--- src/rtl/pipe_pkg.sv ---
`default_nettype none
// ============================================================================
// Module      : pipe_pkg
// Description : Shared state encoding, default widths and occupancy decode
//               for the handshaked pipeline-stage register.
// Revision    : 1.0 - initial release
// ============================================================================
package pipe_pkg;

  // Default widths of the stage payload, control field and stall counter
  localparam int unsigned DEF_DATA_W = 32;
  localparam int unsigned DEF_CTRL_W = 4;
  localparam int unsigned DEF_CNT_W  = 16;

  // Storage state: nothing held, main slot only, main plus skid slot
  typedef enum logic [1:0] {
    ST_EMPTY = 2'd0,
    ST_FULL  = 2'd1,
    ST_SKID  = 2'd2
  } state_e;

  // Number of entries held in a given state
  function automatic logic [1:0] occ_of(input state_e s);
    case (s)
      ST_FULL: occ_of = 2'd1;
      ST_SKID: occ_of = 2'd2;
      default: occ_of = 2'd0;
    endcase
  endfunction

endpackage
`default_nettype wire

--- src/rtl/pipe_slot.sv ---
`default_nettype none
// ============================================================================
// Module      : pipe_slot
// Description : One ctrl+data entry register with load enable and a
//               ctrl-only clear used to turn the entry into a bubble.
// Revision    : 1.0 - initial release
// ============================================================================
module pipe_slot #(
  parameter int unsigned CTRL_W = 4,
  parameter int unsigned DATA_W = 32
) (
  input  logic              clk,
  input  logic              reset,
  input  logic              load_i,
  input  logic              clr_ctrl_i,
  input  logic [CTRL_W-1:0] ctrl_i,
  input  logic [DATA_W-1:0] data_i,
  output logic [CTRL_W-1:0] ctrl_o,
  output logic [DATA_W-1:0] data_o
);

  logic [CTRL_W-1:0] ctrl_q;
  logic [DATA_W-1:0] data_q;

  // Clearing wins over loading; payload is left untouched by a clear
  always_ff @(posedge clk or posedge reset) begin
    if (reset) begin
      ctrl_q <= '0;
      data_q <= '0;
    end else if (clr_ctrl_i) begin
      ctrl_q <= '0;
    end else if (load_i) begin
      ctrl_q <= ctrl_i;
      data_q <= data_i;
    end
  end

  assign ctrl_o = ctrl_q;
  assign data_o = data_q;

endmodule
`default_nettype wire

--- src/rtl/pipe_stage_hs.sv ---
`default_nettype none
// ============================================================================
// Module      : pipe_stage_hs
// Description : Valid/ready pipeline-stage register with a one-entry skid
//               buffer, synchronous flush and saturating stall counter.
//               in_ready depends on registered state only.
// Revision    : 1.0 - initial release
// ============================================================================
module pipe_stage_hs
  import pipe_pkg::*;
#(
  parameter int unsigned DATA_W = DEF_DATA_W,
  parameter int unsigned CTRL_W = DEF_CTRL_W,
  parameter int unsigned CNT_W  = DEF_CNT_W
) (
  input  logic              clk,
  input  logic              reset,
  input  logic              flush,
  input  logic              in_valid,
  output logic              in_ready,
  input  logic [CTRL_W-1:0] in_ctrl,
  input  logic [DATA_W-1:0] in_data,
  output logic              out_valid,
  input  logic              out_ready,
  output logic [CTRL_W-1:0] out_ctrl,
  output logic [DATA_W-1:0] out_data,
  output logic [1:0]        occupancy,
  output logic [CNT_W-1:0]  stall_cnt
);

  localparam logic [CNT_W-1:0] C_STALL_MAX = '1;

  state_e            state_q, state_d;
  logic              out_valid_q;
  logic              in_ready_q;
  logic [1:0]        occ_q;
  logic [CNT_W-1:0]  stall_q;

  logic              w_in_fire, w_out_fire;
  logic              w_main_load, w_main_from_skid, w_main_clr;
  logic              w_skid_load, w_skid_clr;
  logic [CTRL_W-1:0] w_main_ctrl_d;
  logic [DATA_W-1:0] w_main_data_d;
  logic [CTRL_W-1:0] w_skid_ctrl;
  logic [DATA_W-1:0] w_skid_data;

  assign w_in_fire  = in_valid & in_ready_q;
  assign w_out_fire = out_valid_q & out_ready;

  // Next-state and slot-control decode; flush overrides every transition
  always_comb begin
    state_d          = state_q;
    w_main_load      = 1'b0;
    w_main_from_skid = 1'b0;
    w_main_clr       = 1'b0;
    w_skid_load      = 1'b0;
    w_skid_clr       = 1'b0;
    if (flush) begin
      state_d    = ST_EMPTY;
      w_main_clr = 1'b1;
      w_skid_clr = 1'b1;
    end else begin
      case (state_q)
        ST_EMPTY: begin
          if (w_in_fire) begin
            state_d     = ST_FULL;
            w_main_load = 1'b1;
          end
        end
        ST_FULL: begin
          case ({w_in_fire, w_out_fire})
            2'b11: w_main_load = 1'b1;
            2'b01: begin
              // Draining to empty: zero ctrl so the output reads as a bubble
              state_d    = ST_EMPTY;
              w_main_clr = 1'b1;
            end
            2'b10: begin
              state_d     = ST_SKID;
              w_skid_load = 1'b1;
            end
            default: ;
          endcase
        end
        ST_SKID: begin
          if (w_out_fire) begin
            state_d          = ST_FULL;
            w_main_load      = 1'b1;
            w_main_from_skid = 1'b1;
          end
        end
        default: state_d = ST_EMPTY;
      endcase
    end
  end

  assign w_main_ctrl_d = w_main_from_skid ? w_skid_ctrl : in_ctrl;
  assign w_main_data_d = w_main_from_skid ? w_skid_data : in_data;

  // State register with handshake outputs registered from the next state
  always_ff @(posedge clk or posedge reset) begin
    if (reset) begin
      state_q     <= ST_EMPTY;
      out_valid_q <= 1'b0;
      in_ready_q  <= 1'b1;
      occ_q       <= 2'd0;
    end else begin
      state_q     <= state_d;
      out_valid_q <= (state_d != ST_EMPTY);
      in_ready_q  <= (state_d != ST_SKID);
      occ_q       <= occ_of(state_d);
    end
  end

  // Saturating count of cycles where downstream back-pressures a valid entry
  always_ff @(posedge clk or posedge reset) begin
    if (reset) begin
      stall_q <= '0;
    end else if (out_valid_q && !out_ready && (stall_q != C_STALL_MAX)) begin
      stall_q <= stall_q + 1'b1;
    end
  end

  pipe_slot #(
    .CTRL_W (CTRL_W),
    .DATA_W (DATA_W)
  ) u_main (
    .clk        (clk),
    .reset      (reset),
    .load_i     (w_main_load),
    .clr_ctrl_i (w_main_clr),
    .ctrl_i     (w_main_ctrl_d),
    .data_i     (w_main_data_d),
    .ctrl_o     (out_ctrl),
    .data_o     (out_data)
  );

  pipe_slot #(
    .CTRL_W (CTRL_W),
    .DATA_W (DATA_W)
  ) u_skid (
    .clk        (clk),
    .reset      (reset),
    .load_i     (w_skid_load),
    .clr_ctrl_i (w_skid_clr),
    .ctrl_i     (in_ctrl),
    .data_i     (in_data),
    .ctrl_o     (w_skid_ctrl),
    .data_o     (w_skid_data)
  );

  assign in_ready  = in_ready_q;
  assign out_valid = out_valid_q;
  assign occupancy = occ_q;
  assign stall_cnt = stall_q;

endmodule
`default_nettype wire

--- config.mk ---
export PLATFORM = ihp-sg13g2
export DESIGN_NAME = pipe_stage_hs
export DESIGN_NICKNAME = d
export VERILOG_FILES = /design/src/rtl/pipe_pkg.sv /design/src/rtl/pipe_slot.sv /design/src/rtl/pipe_stage_hs.sv
export SDC_FILE = /design/constraint.sdc
export NUM_CORES = 1
export LEC_CHECK = 0
export BUFFER_PORTS_ARGS = -buffer_cell sg13g2_buf_2
export CAP_MARGIN = 30
export CORE_MARGIN = 35
export CORE_UTILIZATION = 45
export DETAILED_ROUTE_END_ITERATION = 12
export GPL_TIMING_DRIVEN = 1
export PLACE_DENSITY = 0.69
export SETUP_SLACK_MARGIN = 0.4
export SYNTH_ARGS = -nofsm -noshare
export SYNTH_HDL_FRONTEND = slang
export SYNTH_HIERARCHICAL = 1
export SYNTH_SLANG_ARGS = --single-unit
--- constraint.sdc ---
create_clock -name clk -period 3.6 [get_ports clk]
set_input_delay 0.18 -clock clk [delete_from_list [all_inputs] [get_ports clk]]
set_output_delay 0.18 -clock clk [all_outputs]
set_load 0.01 [all_outputs]
After elaboration in Yosys (flattened, before gate mapping)
Cells that the tools add are included.

word-level totals
  flip-flop bits (word level) = 94
  input bits = 41
  output and inout bits = 56
  logic and storage cells = 58

cells by class
  $add $sub $neg = 1
  eq/ne operators = 9
  muxes and demuxes = 26
  bitwise gates (word level) = 4
  reductions and logical operators = 9

operators by type and width
  kind                                                              count
  32-bit two-way mux                                                1
  4-bit two-way mux                                                 5
  16-bit by 1-bit adder with 16-bit output (second input constant)  1
  16-bit != test (second input constant)                            1
  1-bit two-way mux                                                 13
  2-bit == test (second input constant)                             4
  2-bit case mux with 2 select lines                                2
  2-bit by 1-bit == test with 1-bit output (second input constant)  3
  2-bit two-way mux                                                 3
  2-bit case mux with 3 select lines                                1
  2-bit nonzero test                                                3
  2-bit AND reduction                                               2
  1-bit case mux with 3 select lines                                1
  1-bit AND                                                         2
  1-bit logical AND                                                 2
  2-bit logical NOT                                                 1
  2-bit != test (second input constant)                             1
  1-bit NOT                                                         2
  1-bit logical NOT                                                 1

Logic depth before layout (Yosys ltp)
Gate-level depths: netlist of the first run.

  depth in word-level cells = 7
  gate-level depth with buffers = 8
  mapped depth without buffers = 6

Hierarchy
The synthesis of the first run kept the hierarchy.

by module, submodules not included
  module         instances  cells each  area each (um^2)  sequential area each (um^2)
  pipe_slot      2          86          2,627.3           1,763.6
  pipe_stage_hs  1          142         2,503.9           979.8

Worst setup path before layout of the first run
No wires, ideal clock.

  kind = flip-flop to flip-flop
  start point = register out_valid_q, in the netlist out_valid
  end point = register u_skid.data_q[0], in the netlist u_skid/data_o[0]
  setup time = 0.122 ns
  data arrival time = 1.271 ns
  required time = 3.478 ns
  setup slack = 2.207 ns
  stages on the path, launching flop included = 8
  buffers on the path = 2
  clock period less this slack = 1.393 ns
  cells stage by stage = dfrbpq_1 nand2_1 nand2_1 nor4_1 nor2b_2 buf_8 buf_16 mux2_1

between the ends
  word-level cells in the longest chain between the ends = 6

RTL lines
  what                           line                  text
  start, declared                pipe_stage_hs.sv:34   logic out_valid_q;
  start signal, assigned         pipe_stage_hs.sv:109  out_valid_q <= (state_d != ST_EMPTY);
  1-bit AND                      pipe_stage_hs.sv:48   assign w_out_fire = out_valid_q & out_ready;
  2-bit == test                  pipe_stage_hs.sv:71   case ({w_in_fire, w_out_fire})
  1-bit two-way mux              pipe_stage_hs.sv:71
  1-bit two-way mux              pipe_stage_hs.sv:63   case (state_q)
  1-bit two-way mux              pipe_stage_hs.sv:58   if (flush) begin
  named net w_skid_load          pipe_stage_hs.sv:41   logic w_skid_load, w_skid_clr;
  2-bit AND reduction (no line)  --
  end signal, assigned           pipe_slot.sv:34       data_q <= data_i;
  end, declared                  pipe_slot.sv:23       logic [DATA_W-1:0] data_q;

The timed path passes the listed nets, and every way through them passes these cells.
A chain may end at the register's enable or synchronous reset.

==> results.yml, run 1 <==
pwr:
  leakage_nw: 528
  powerDensity_mw_per_mm2: 317
  peakVddDrop_mv: 1.75
  fin_total_pwr_mw: 2.80
floorplan:
  core_area_mm2: 0.0163
  rows: 33
  fp.dieArea_mm2: 0.0405
  ios: 97
  nWellTaps: 0
  initial_core_util: 0.475
  die_w_um: 201
  die_h_um: 201
clock_tree:
  clkSlewWorstSetupHoldPaths_ps: 40
  cts_tree: "built"
  ctsRootBufferMaster: "buf_4"
  hold_buffers: 0
  clock_path_buffers: 2
  cts_resized: 0
  cts_buffers: 17
  cts_setup_buffers: 0
  clk_latency_ps: 340
  cts_sinks: 92
  htree_num_levels: 4
timing:
  rsz0062_at_grt: "no"
  slew_headroom: 0.832
  clock-skew-final_ps: 4.15
  tns_ps: 0
  fanout_violations: 1
  min_period_over_period: 0.526
  max_freq_mhz: 528
  fin_ws_ps: 1710
  report.final.slew_viol_count: 0
  tightestPinTransition_ps: 422
  final-hold-violation-count: 0
  setup_viol: 0
  final.min_clock_period_ps: 1890
setup_path:
  cp.required_ps: 3820
  start_kind: "flip-flop"
  reg2reg_setup_slack_ps: 1710
  crit_fanout: 8
  end_kind: "flip-flop"
  arrival_ps: 2110
  crit_type: "reg2reg"
global_route:
  metal3_usage: 0.0847
  antenna_found_initial: 0
  grt_remaining_overflow: 0
  use_metal4: 0.00230
  grtUsagemetal2: 0.111
  grt_pass1_vias: 2972
  busiest_layer: "Metal2"
  grt_pass1_wl_um: 21300
  grt_usage: 0.0488
  grt_max_degree: 17
yosys:
  synth_cells: 314
  synth_fp_nets: 355
  ys_seq_area_frac: 0.581
  yosys_warnings: 5
  syn_avg_cell_area_um2: 24.7
  ys_ff_latch: 92
  synth_area_mm2: 0.00776
  yosysUniqueCellTypes: 27
cells_and_area:
  area_growth_pct: 13.7
  final_util: 0.540
  diodes: 0
  drive_gt1_frac: 0.273
  fin_nets: 483
  multi_input_area_mm2: 0.00279
  design_area_mm2: 0.00882
  fillCellCount: 862
  seq_area_mm2: 0.00451
routing:
  dr.pass1.iters: 4
  drc: 0
  wirelength_um: 14700
  avgRoutedWirePerCell_um: 33.2
  detail-route-antenna-nets: 0
  vias_per_cell: 6.16
  drt_iter0_drc: 125
  via_count: 2736
min_path:
  min_path_type: "in2reg"
status:
  status: "complete, but fails checks"
  violations: "max-fanout violations"
place:
  port-buffer-count: 96
  placed_area_mm2: 0.00841
  dpl.hpwl_um: 12000
  dp_slack_ps: 1710
  routabilityCongestion: 0.542
job:
  maxCapViolCount: 0
## power breakdown
| group | switching (mW) | internal [mW] |
|---|---|---|
| Combinational | 0.159 | 0.221 |
| Clock | 0.246 | 0.339 |
| Sequential | 0.101 | 1.73 |
| Total | 0.506 | 2.29 |
## cell families after synthesis
| logic type | synth area share |
|---|---|
| and+or+nand+nor | 0.0800 |
| DFF | 0.581 |
| AOI/OAI and AO/OA | 0.0302 |
| muxes | 0.242 |
| buffers and inverters | 0.0596 |
| xor gates and xnor gates | 0.00748 |
## sequential cells by signal (all words and copies together) (netlist names)
register	flops
u_main/data_o	32
in_ready	1
out_valid	1
u_skid/ctrl_o	4
stall_cnt	16
u_main/ctrl_o	4
u_skid/data_o	32
occupancy	2
## path summary, 6_finish.rpt
path,end,cells past startpoint,from
max in group asynchronous,u_skid/data_o[17],5,reset
max,u_main/data_o[25],7,occupancy[1]
min in group asynchronous,stall_cnt[4],2,reset
min,u_skid/ctrl_o[2],3,in_ctrl[2]
min reg2reg,stall_cnt[9],1,stall_cnt[9]
max reg2reg,u_main/data_o[25],7,occupancy[1]
## layout by cell type (no fill, tap or decap), types with 3 or more instances in the layout
cell type | synthesis | layout
mux2_1 | 99 | 99
buf_2 | 1 | 97
dfrbpq_1 | 92 | 92
buf_1 | 0 | 25
a21oi_1 | 20 | 20
buf_8 | 5 | 16
nand2_1 | 15 | 15
inv_1 | 9 | 13
nor2_1 | 11 | 11
nand2b_1 | 11 | 11
nand3_1 | 7 | 7
and2_1 | 5 | 5
nand4_1 | 4 | 4
nor3_1 | 4 | 4
mux2_2 | 4 | 4
a21o_1 | 3 | 3
## layout make-up
type / instances / area share
Clock inverter: 4 / 0.00247
Clock buffer: 17 / 0.0444
Sequential cell: 92 / 0.511
Multi-Input combinational cell: 200 / 0.316
Inverter: 9 / 0.00555
Timing Repair Buffer: 122 / 0.120
## metrics by stage
| step | instances | hold slack, ps |
|---|---|---|
| after detailed placement | 423 | 287 |
| final | 444 | 28.8 |
| after global placement | 423 | 281 |
| after floorplan | 314 | 233 |
| after CTS | 444 | 15.1 |
| after global routing | 444 | 5.08 |
## cell usage after synthesis (all sizes together)
library cell	instances	area (um^2)
dfrbpq	92	4510
a21oi	20	181
inv	9	49.0
or3	1	12.7
nand2	15	109
mux2	103	1880
or2	2	18.1
nand3b	2	25.4
xnor2	2	29.0
buf	13	414
nor2b	4	43.5
nand3	7	63.5
and2	5	45.4
xor2	2	29.0
a21o	3	38.1
a221oi	1	14.5
nand4	4	43.5
nor4	3	43.5
nand2b	11	99.8
nor3	4	36.3
nor2	11	79.8
## worst max-delay path, stage by stage (launching register included)
cell,delay [ps]
dfrbpq_1,250
nand2b_1,120
or2_1,150
nor2_1,340
buf_1,280
buf_1,280
mux2_1,230
mux2_1,120
## routing by layer
| layer | vias up | wire [um] |
|---|---|---|
| Metal1 | 1440 | - |
| Metal2 | 1259 | 7350 |
| Metal3 | 35 | 7120 |
| Metal4 | 2 | 257 |
| Metal5 | - | 2 |
Note: power is estimated with default switching activity, not from simulation.
==> inputs of run 2 (changes only) <==
==> constraint.sdc (replaced) <==
create_clock -name clk -period 1.9 [get_ports clk]
set_input_delay 0.095 -clock clk [delete_from_list [all_inputs] [get_ports clk]]
set_output_delay 0.095 -clock clk [all_outputs]
set_load 0.01 [all_outputs]
==> run 2 against run 1 <==
  * The run still ends with max-fanout violations unresolved
  * Global-route usage is 0.15 points higher
  * Die area unchanged
  * Fmax rose by 34%
  * Core utilization rose by 4.8 points
  * Power grew 92%
  * Sequential power increased by 90%
  * Register-to-register slack got worse by 1200 ps
  * Clock-buffer cell count unchanged
  * Setup slack got worse by 1200 ps
  * Clock power rose by 90%
  * Final cell count rose by 11%
  * First-iteration DRC count decreased by 19%
==> results.yml, run 2 (synthesized netlist as in run 1, its figures left out) <==
timing:
  report.final.slew_viol_count: 0
  final-hold-violation-count: 0
  clock-skew-final_ps: 6.24
  tightestPinTransition_ps: 308
  fanout_violations: 1
  min_period_over_period: 0.744
  max_freq_mhz: 707
  slew_headroom: 0.877
  setup_viol: 0
  rsz0062_at_grt: "yes"
  tns_ps: 0
  final.min_clock_period_ps: 1410
routing:
  drc: 0
  wl_metal3_um: 7030
  dr.pass1.iters: 4
  wirelength_um: 15200
  detail-route-antenna-nets: 0
  dr_wl_metal4_um: 111
  via_count: 2908
  vias_per_cell: 5.89
  wl_metal2_um: 8100
  drt_iter0_drc: 101
  avgRoutedWirePerCell_um: 30.9
clock_tree:
  cts_tree: "built"
  ctsRootBufferMaster: "buf_4"
  cts_sinks: 92
  clock_path_buffers: 2
  clk_latency_ps: 330
  clkSlewWorstSetupHoldPaths_ps: 40
  htree_num_levels: 4
  cts_buffers: 17
setup_path:
  arrival_ps: 1630
  cp_top_family: "buffers and inverters"
  cp.required_ps: 2110
  crit_fanout: 7
  cp_cell_sequence: "nand2b_1, or2_1, nor2_1, buf_1, buf_2, mux2_1, mux2_1"
  start_kind: "flip-flop"
  end_kind: "flip-flop"
  crit_buf_inv: 2
  path_common_cell: "mux2_1"
  worst_path_max_delay_cell: "dfrbpq_1"
  crit_type: "reg2reg"
  cpPeakStageDelay_ps: 250
global_route:
  grt_max_degree: 17
  grt_remaining_overflow: 0
  grt_pass1_vias: 3131
  grt_usage: 0.0503
  grt_pass1_wl_um: 22400
  antenna_found_initial: 0
pwr:
  powerDensity_mw_per_mm2: 559
  leakage_nw: 498
  peakVddDrop_mv: 4.77
cells_and_area:
  fin_nets: 533
  area_growth_pct: 23.7
  seq_area_mm2: 0.00451
  final_cell_mix: "buf_2, mux2_1, dfrbpq_1"
  fillCellCount: 797
  diodes: 0
  design_area_mm2: 0.00960
  multi_input_area_mm2: 0.00280
  final_common_cell: "buf_2"
  drive_gt1_frac: 0.267
place:
  port-buffer-count: 96
  routabilityCongestion: 0.541
  dpl.hpwl_um: 11800
  placed_area_mm2: 0.00847
floorplan:
  nWellTaps: 0
  ios: 97
  core_area_mm2: 0.0163
  die_h_um: 201
  initial_core_util: 0.475
  fp.dieArea_mm2: 0.0405
  die_w_um: 201
  rows: 33
status:
  status: "complete, but fails checks"
  violations: "max-fanout violations"
min_path:
  min_path_type: "in2async"
job:
  maxCapViolCount: 0
==> run 2: cell count changes in the layout (fill, tap and decap cells not counted) <==
cell,delta
buf_1,+2
buf_2,+6
buf_4,+2
buf_8,+2
dlygate4sd3_1,+38
nor4_1,-1
nor4_2,+1
==> run 2: report_power, final <==
group | internal (mW) | switching, mW
Clock | 0.640 | 0.465
Combinational | 0.466 | 0.320
Sequential | 3.28 | 0.193
Total | 4.39 | 0.977
==> run 2: worst register-to-register path, stage delays in order (launching register included) <==
cell and delay, ps:
dfrbpq_1 250, nand2b_1 120, or2_1 150, nor2_1 100, buf_1 190, buf_2 190
mux2_1 190, mux2_1 110
==> run 2: final cells by class <==
cell class              count  area share
multi-input cells         200       0.292
clock inverters             4     0.00227
inverters                   9     0.00510
repair buffers            172       0.190
clock buffers              17      0.0408
flip-flops and latches     92       0.470
==> run 2: through the flow <==
stage	instances	utilization	power, mW	hold WS (ps)	worst slack, ps
2_1_floorplan	314	-	3.87	148	507
3_3_place_gp	428	0.518	4.23	270	471
3_5_place_dp	428	0.518	4.25	281	403
4_1_cts	487	0.581	5.42	40.5	409
5_1_grt	494	0.587	5.60	28.7	396
6_report	494	0.587	5.36	55.9	486
==> run 2: routing by layer <==
layer   track usage  share of wire  vias up
Metal5            0              0        -
Metal4            0         0.0073        0
Metal3       0.0842           0.46       31
Metal2        0.121           0.53     1334
Metal1            -              -     1543
==> run 2: worst paths after layout <==
check / from / end / slack (ps) / cells past startpoint
worst max-delay path: occupancy[1] / u_main/data_o[26] / 490 / 7
max in group asynchronous: reset / u_skid/data_o[25] / 1330 / 4
worst min register to register: stall_cnt[9] / stall_cnt[9] / 300 / 1
worst max register to register: occupancy[1] / u_main/data_o[26] / 490 / 7
worst min-delay path: reset / u_skid/ctrl_o[3] / 60 / 2
min in group clk: in_ctrl[1] / u_main/ctrl_o[1] / 60 / 4
==> run 2: timing repair <==
action,in CTS,in global routing
hold endpoints to repair,38,0
pin swaps,0,0
endpoints found under the setup margin,8,49
cloned,0,0
setup buffers,0,7
gates resized for setup,1,7
hold buffers,38,0
==> inputs of run 3 (changes only) <==
==> constraint.sdc (replaced) <==
create_clock -name clk -period 1.35 [get_ports clk]
set_input_delay 0.0675 -clock clk [delete_from_list [all_inputs] [get_ports clk]]
set_output_delay 0.0675 -clock clk [all_outputs]
set_load 0.01 [all_outputs]
==> run 3 against run 2 <==
  * Largest power group unchanged
  * The flow still finishes with violations (max-fanout violations)
  * Core utilization up 7.3 points
  * First-iteration DRC count up 20%
  * Clock power up 51%
  * Sequential power up 41%
  * Clock-buffer cell count up 11
  * Worst hold slack better by 5.1 ps
  * Largest cell class unchanged
  * Highest routed layer unchanged
  * Critical path type unchanged
==> results.yml, run 3 (synthesized netlist as in run 1, its figures left out) <==
floorplan:
  core_area_mm2: 0.0163
  initial_core_util: 0.475
  die_h_um: 201
  fp.dieArea_mm2: 0.0405
  die_w_um: 201
  ios: 97
  nWellTaps: 0
  rows: 33
cells_and_area:
  final_common_cell: "buf_2"
  diodes: 0
  stdcell_count: 554
  fin_nets: 582
  design_area_mm2: 0.0108
  final_cell_mix: "buf_2, mux2_1, dfrbpq_1"
  area_growth_pct: 39.0
  drive_gt1_frac: 0.356
global_route:
  grt_pass1_wl_um: 24400
  grt_pass1_vias: 3393
  antenna_found_initial: 0
  grt_max_degree: 17
  grt_usage: 0.0541
  grt_remaining_overflow: 0
timing:
  clock-skew-final_ps: 4.33
  final-hold-violation-count: 0
  tightestPinTransition_ps: 249
  setup_viol: 0
  report.final.slew_viol_count: 0
  rsz0062_at_grt: "yes"
  tns_ps: 0
  max_freq_mhz: 837
  fanout_violations: 1
  min_period_over_period: 0.885
  slew_headroom: 0.901
  final.min_clock_period_ps: 1190
  fin_ws_ps: 155
clock_tree:
  cts_sinks: 92
  htree_num_levels: 4
  cts_tree: "built"
  clock_path_buffers: 2
  clk_latency_ps: 330
  clkSlewWorstSetupHoldPaths_ps: 40
  cts_buffers: 17
  ctsRootBufferMaster: "buf_4"
place:
  dp_slack_ps: 47.4
  routabilityCongestion: 0.531
  dp_cells: 434
  placed_area_mm2: 0.00865
  port-buffer-count: 96
  dpl.hpwl_um: 12100
setup_path:
  reg2reg_to: "u_main/data_o[9]"
  crit_fanout: 6
  cp.required_ps: 1560
  crit_type: "reg2reg"
  r2r-start: "occupancy[0]"
  reg2reg_depth: 7
  arrival_ps: 1400
  end_kind: "flip-flop"
  start_kind: "flip-flop"
  reg2reg_setup_slack_ps: 160
min_path:
  worst_hold_path.endpoint: "u_main/ctrl_o[1]"
  min_path_type: "in2reg"
  holdPathStages: 3
  worstHoldStart: "flush"
routing:
  drc: 0
  detail-route-antenna-nets: 0
  avgRoutedWirePerCell_um: 29.8
  dr.pass1.iters: 4
  via_count: 3076
  drt_iter0_drc: 121
  wirelength_um: 16500
  vias_per_cell: 5.55
pwr:
  powerDensity_mw_per_mm2: 723
  fin_total_pwr_mw: 7.80
  peakVddDrop_mv: 17.3
  leakage_nw: 455
status:
  status: "complete, but fails checks"
  violations: "max-fanout violations"
job:
  maxCapViolCount: 0
## run 3: per-stage QoR
stage	util	hold WS, ps
4_1_cts	0.645	59.6
2_1_floorplan	-	120
3_3_place_gp	0.529	254
5_1_grt	0.660	52.7
3_5_place_dp	0.529	254
6_report	0.660	61.0
## run 3: critical path: stages, from the launching register on
cell and delay, ps:
dfrbpq_2 210, nand2b_1 110, or2_1 160, a21oi_2 80, nor2b_2 160, buf_8 120
buf_1 70, mux2_2 170
## run 3: per-layer routing
metal	GRT usage	routed length (um)	vias to the layer above
Metal1	-	-	1646
Metal2	0.132	9090	1412
Metal3	0.0890	7310	18
Metal4	0	86	0
Metal5	0	0	-
## run 3: layout make-up
cell class / count / area [um^2]
Timing Repair Buffer: 221 / 2810
Clock buffer: 28 / 472
Sequential cell: 92 / 4530
Multi-Input combinational cell: 200 / 2900
Fill cell: 723 / 5560
Inverter: 9 / 49.0
Clock inverter: 4 / 21.8
## run 3: worst max path at each step
stage	slack, ps	end	start	cells after the start
after CTS	160	u_main/data_o[14]	in_ready	8
after global placement	90	u_skid/data_o[10]	out_valid	6
after floorplan	150	u_skid/data_o[0]	out_valid	7
after detailed placement	50	u_main/data_o[22]	in_ready	8
after global routing	90	stall_cnt[7]	out_valid	7
final	160	u_main/data_o[9]	occupancy[0]	7
## run 3: timing repair
| action | in CTS | in global routing |
|---|---|---|
| endpoints found under the hold margin | 39 | 0 |
| resized for setup | 54 | 19 |
| setup buffers | 39 | 12 |
| endpoints found under the setup margin | 88 | 88 |
| pin swaps | 21 | 18 |
| hold buffers | 37 | 0 |
## run 3: where the power goes
| part | internal, mW | total (mW) | switching (mW) |
|---|---|---|---|
| registers | 4.63 | 4.89 | 0.262 |
| clock network | 0.992 | 1.68 | 0.690 |
| logic | 0.731 | 1.23 | 0.495 |
| total | 6.35 | 7.80 | 1.45 |
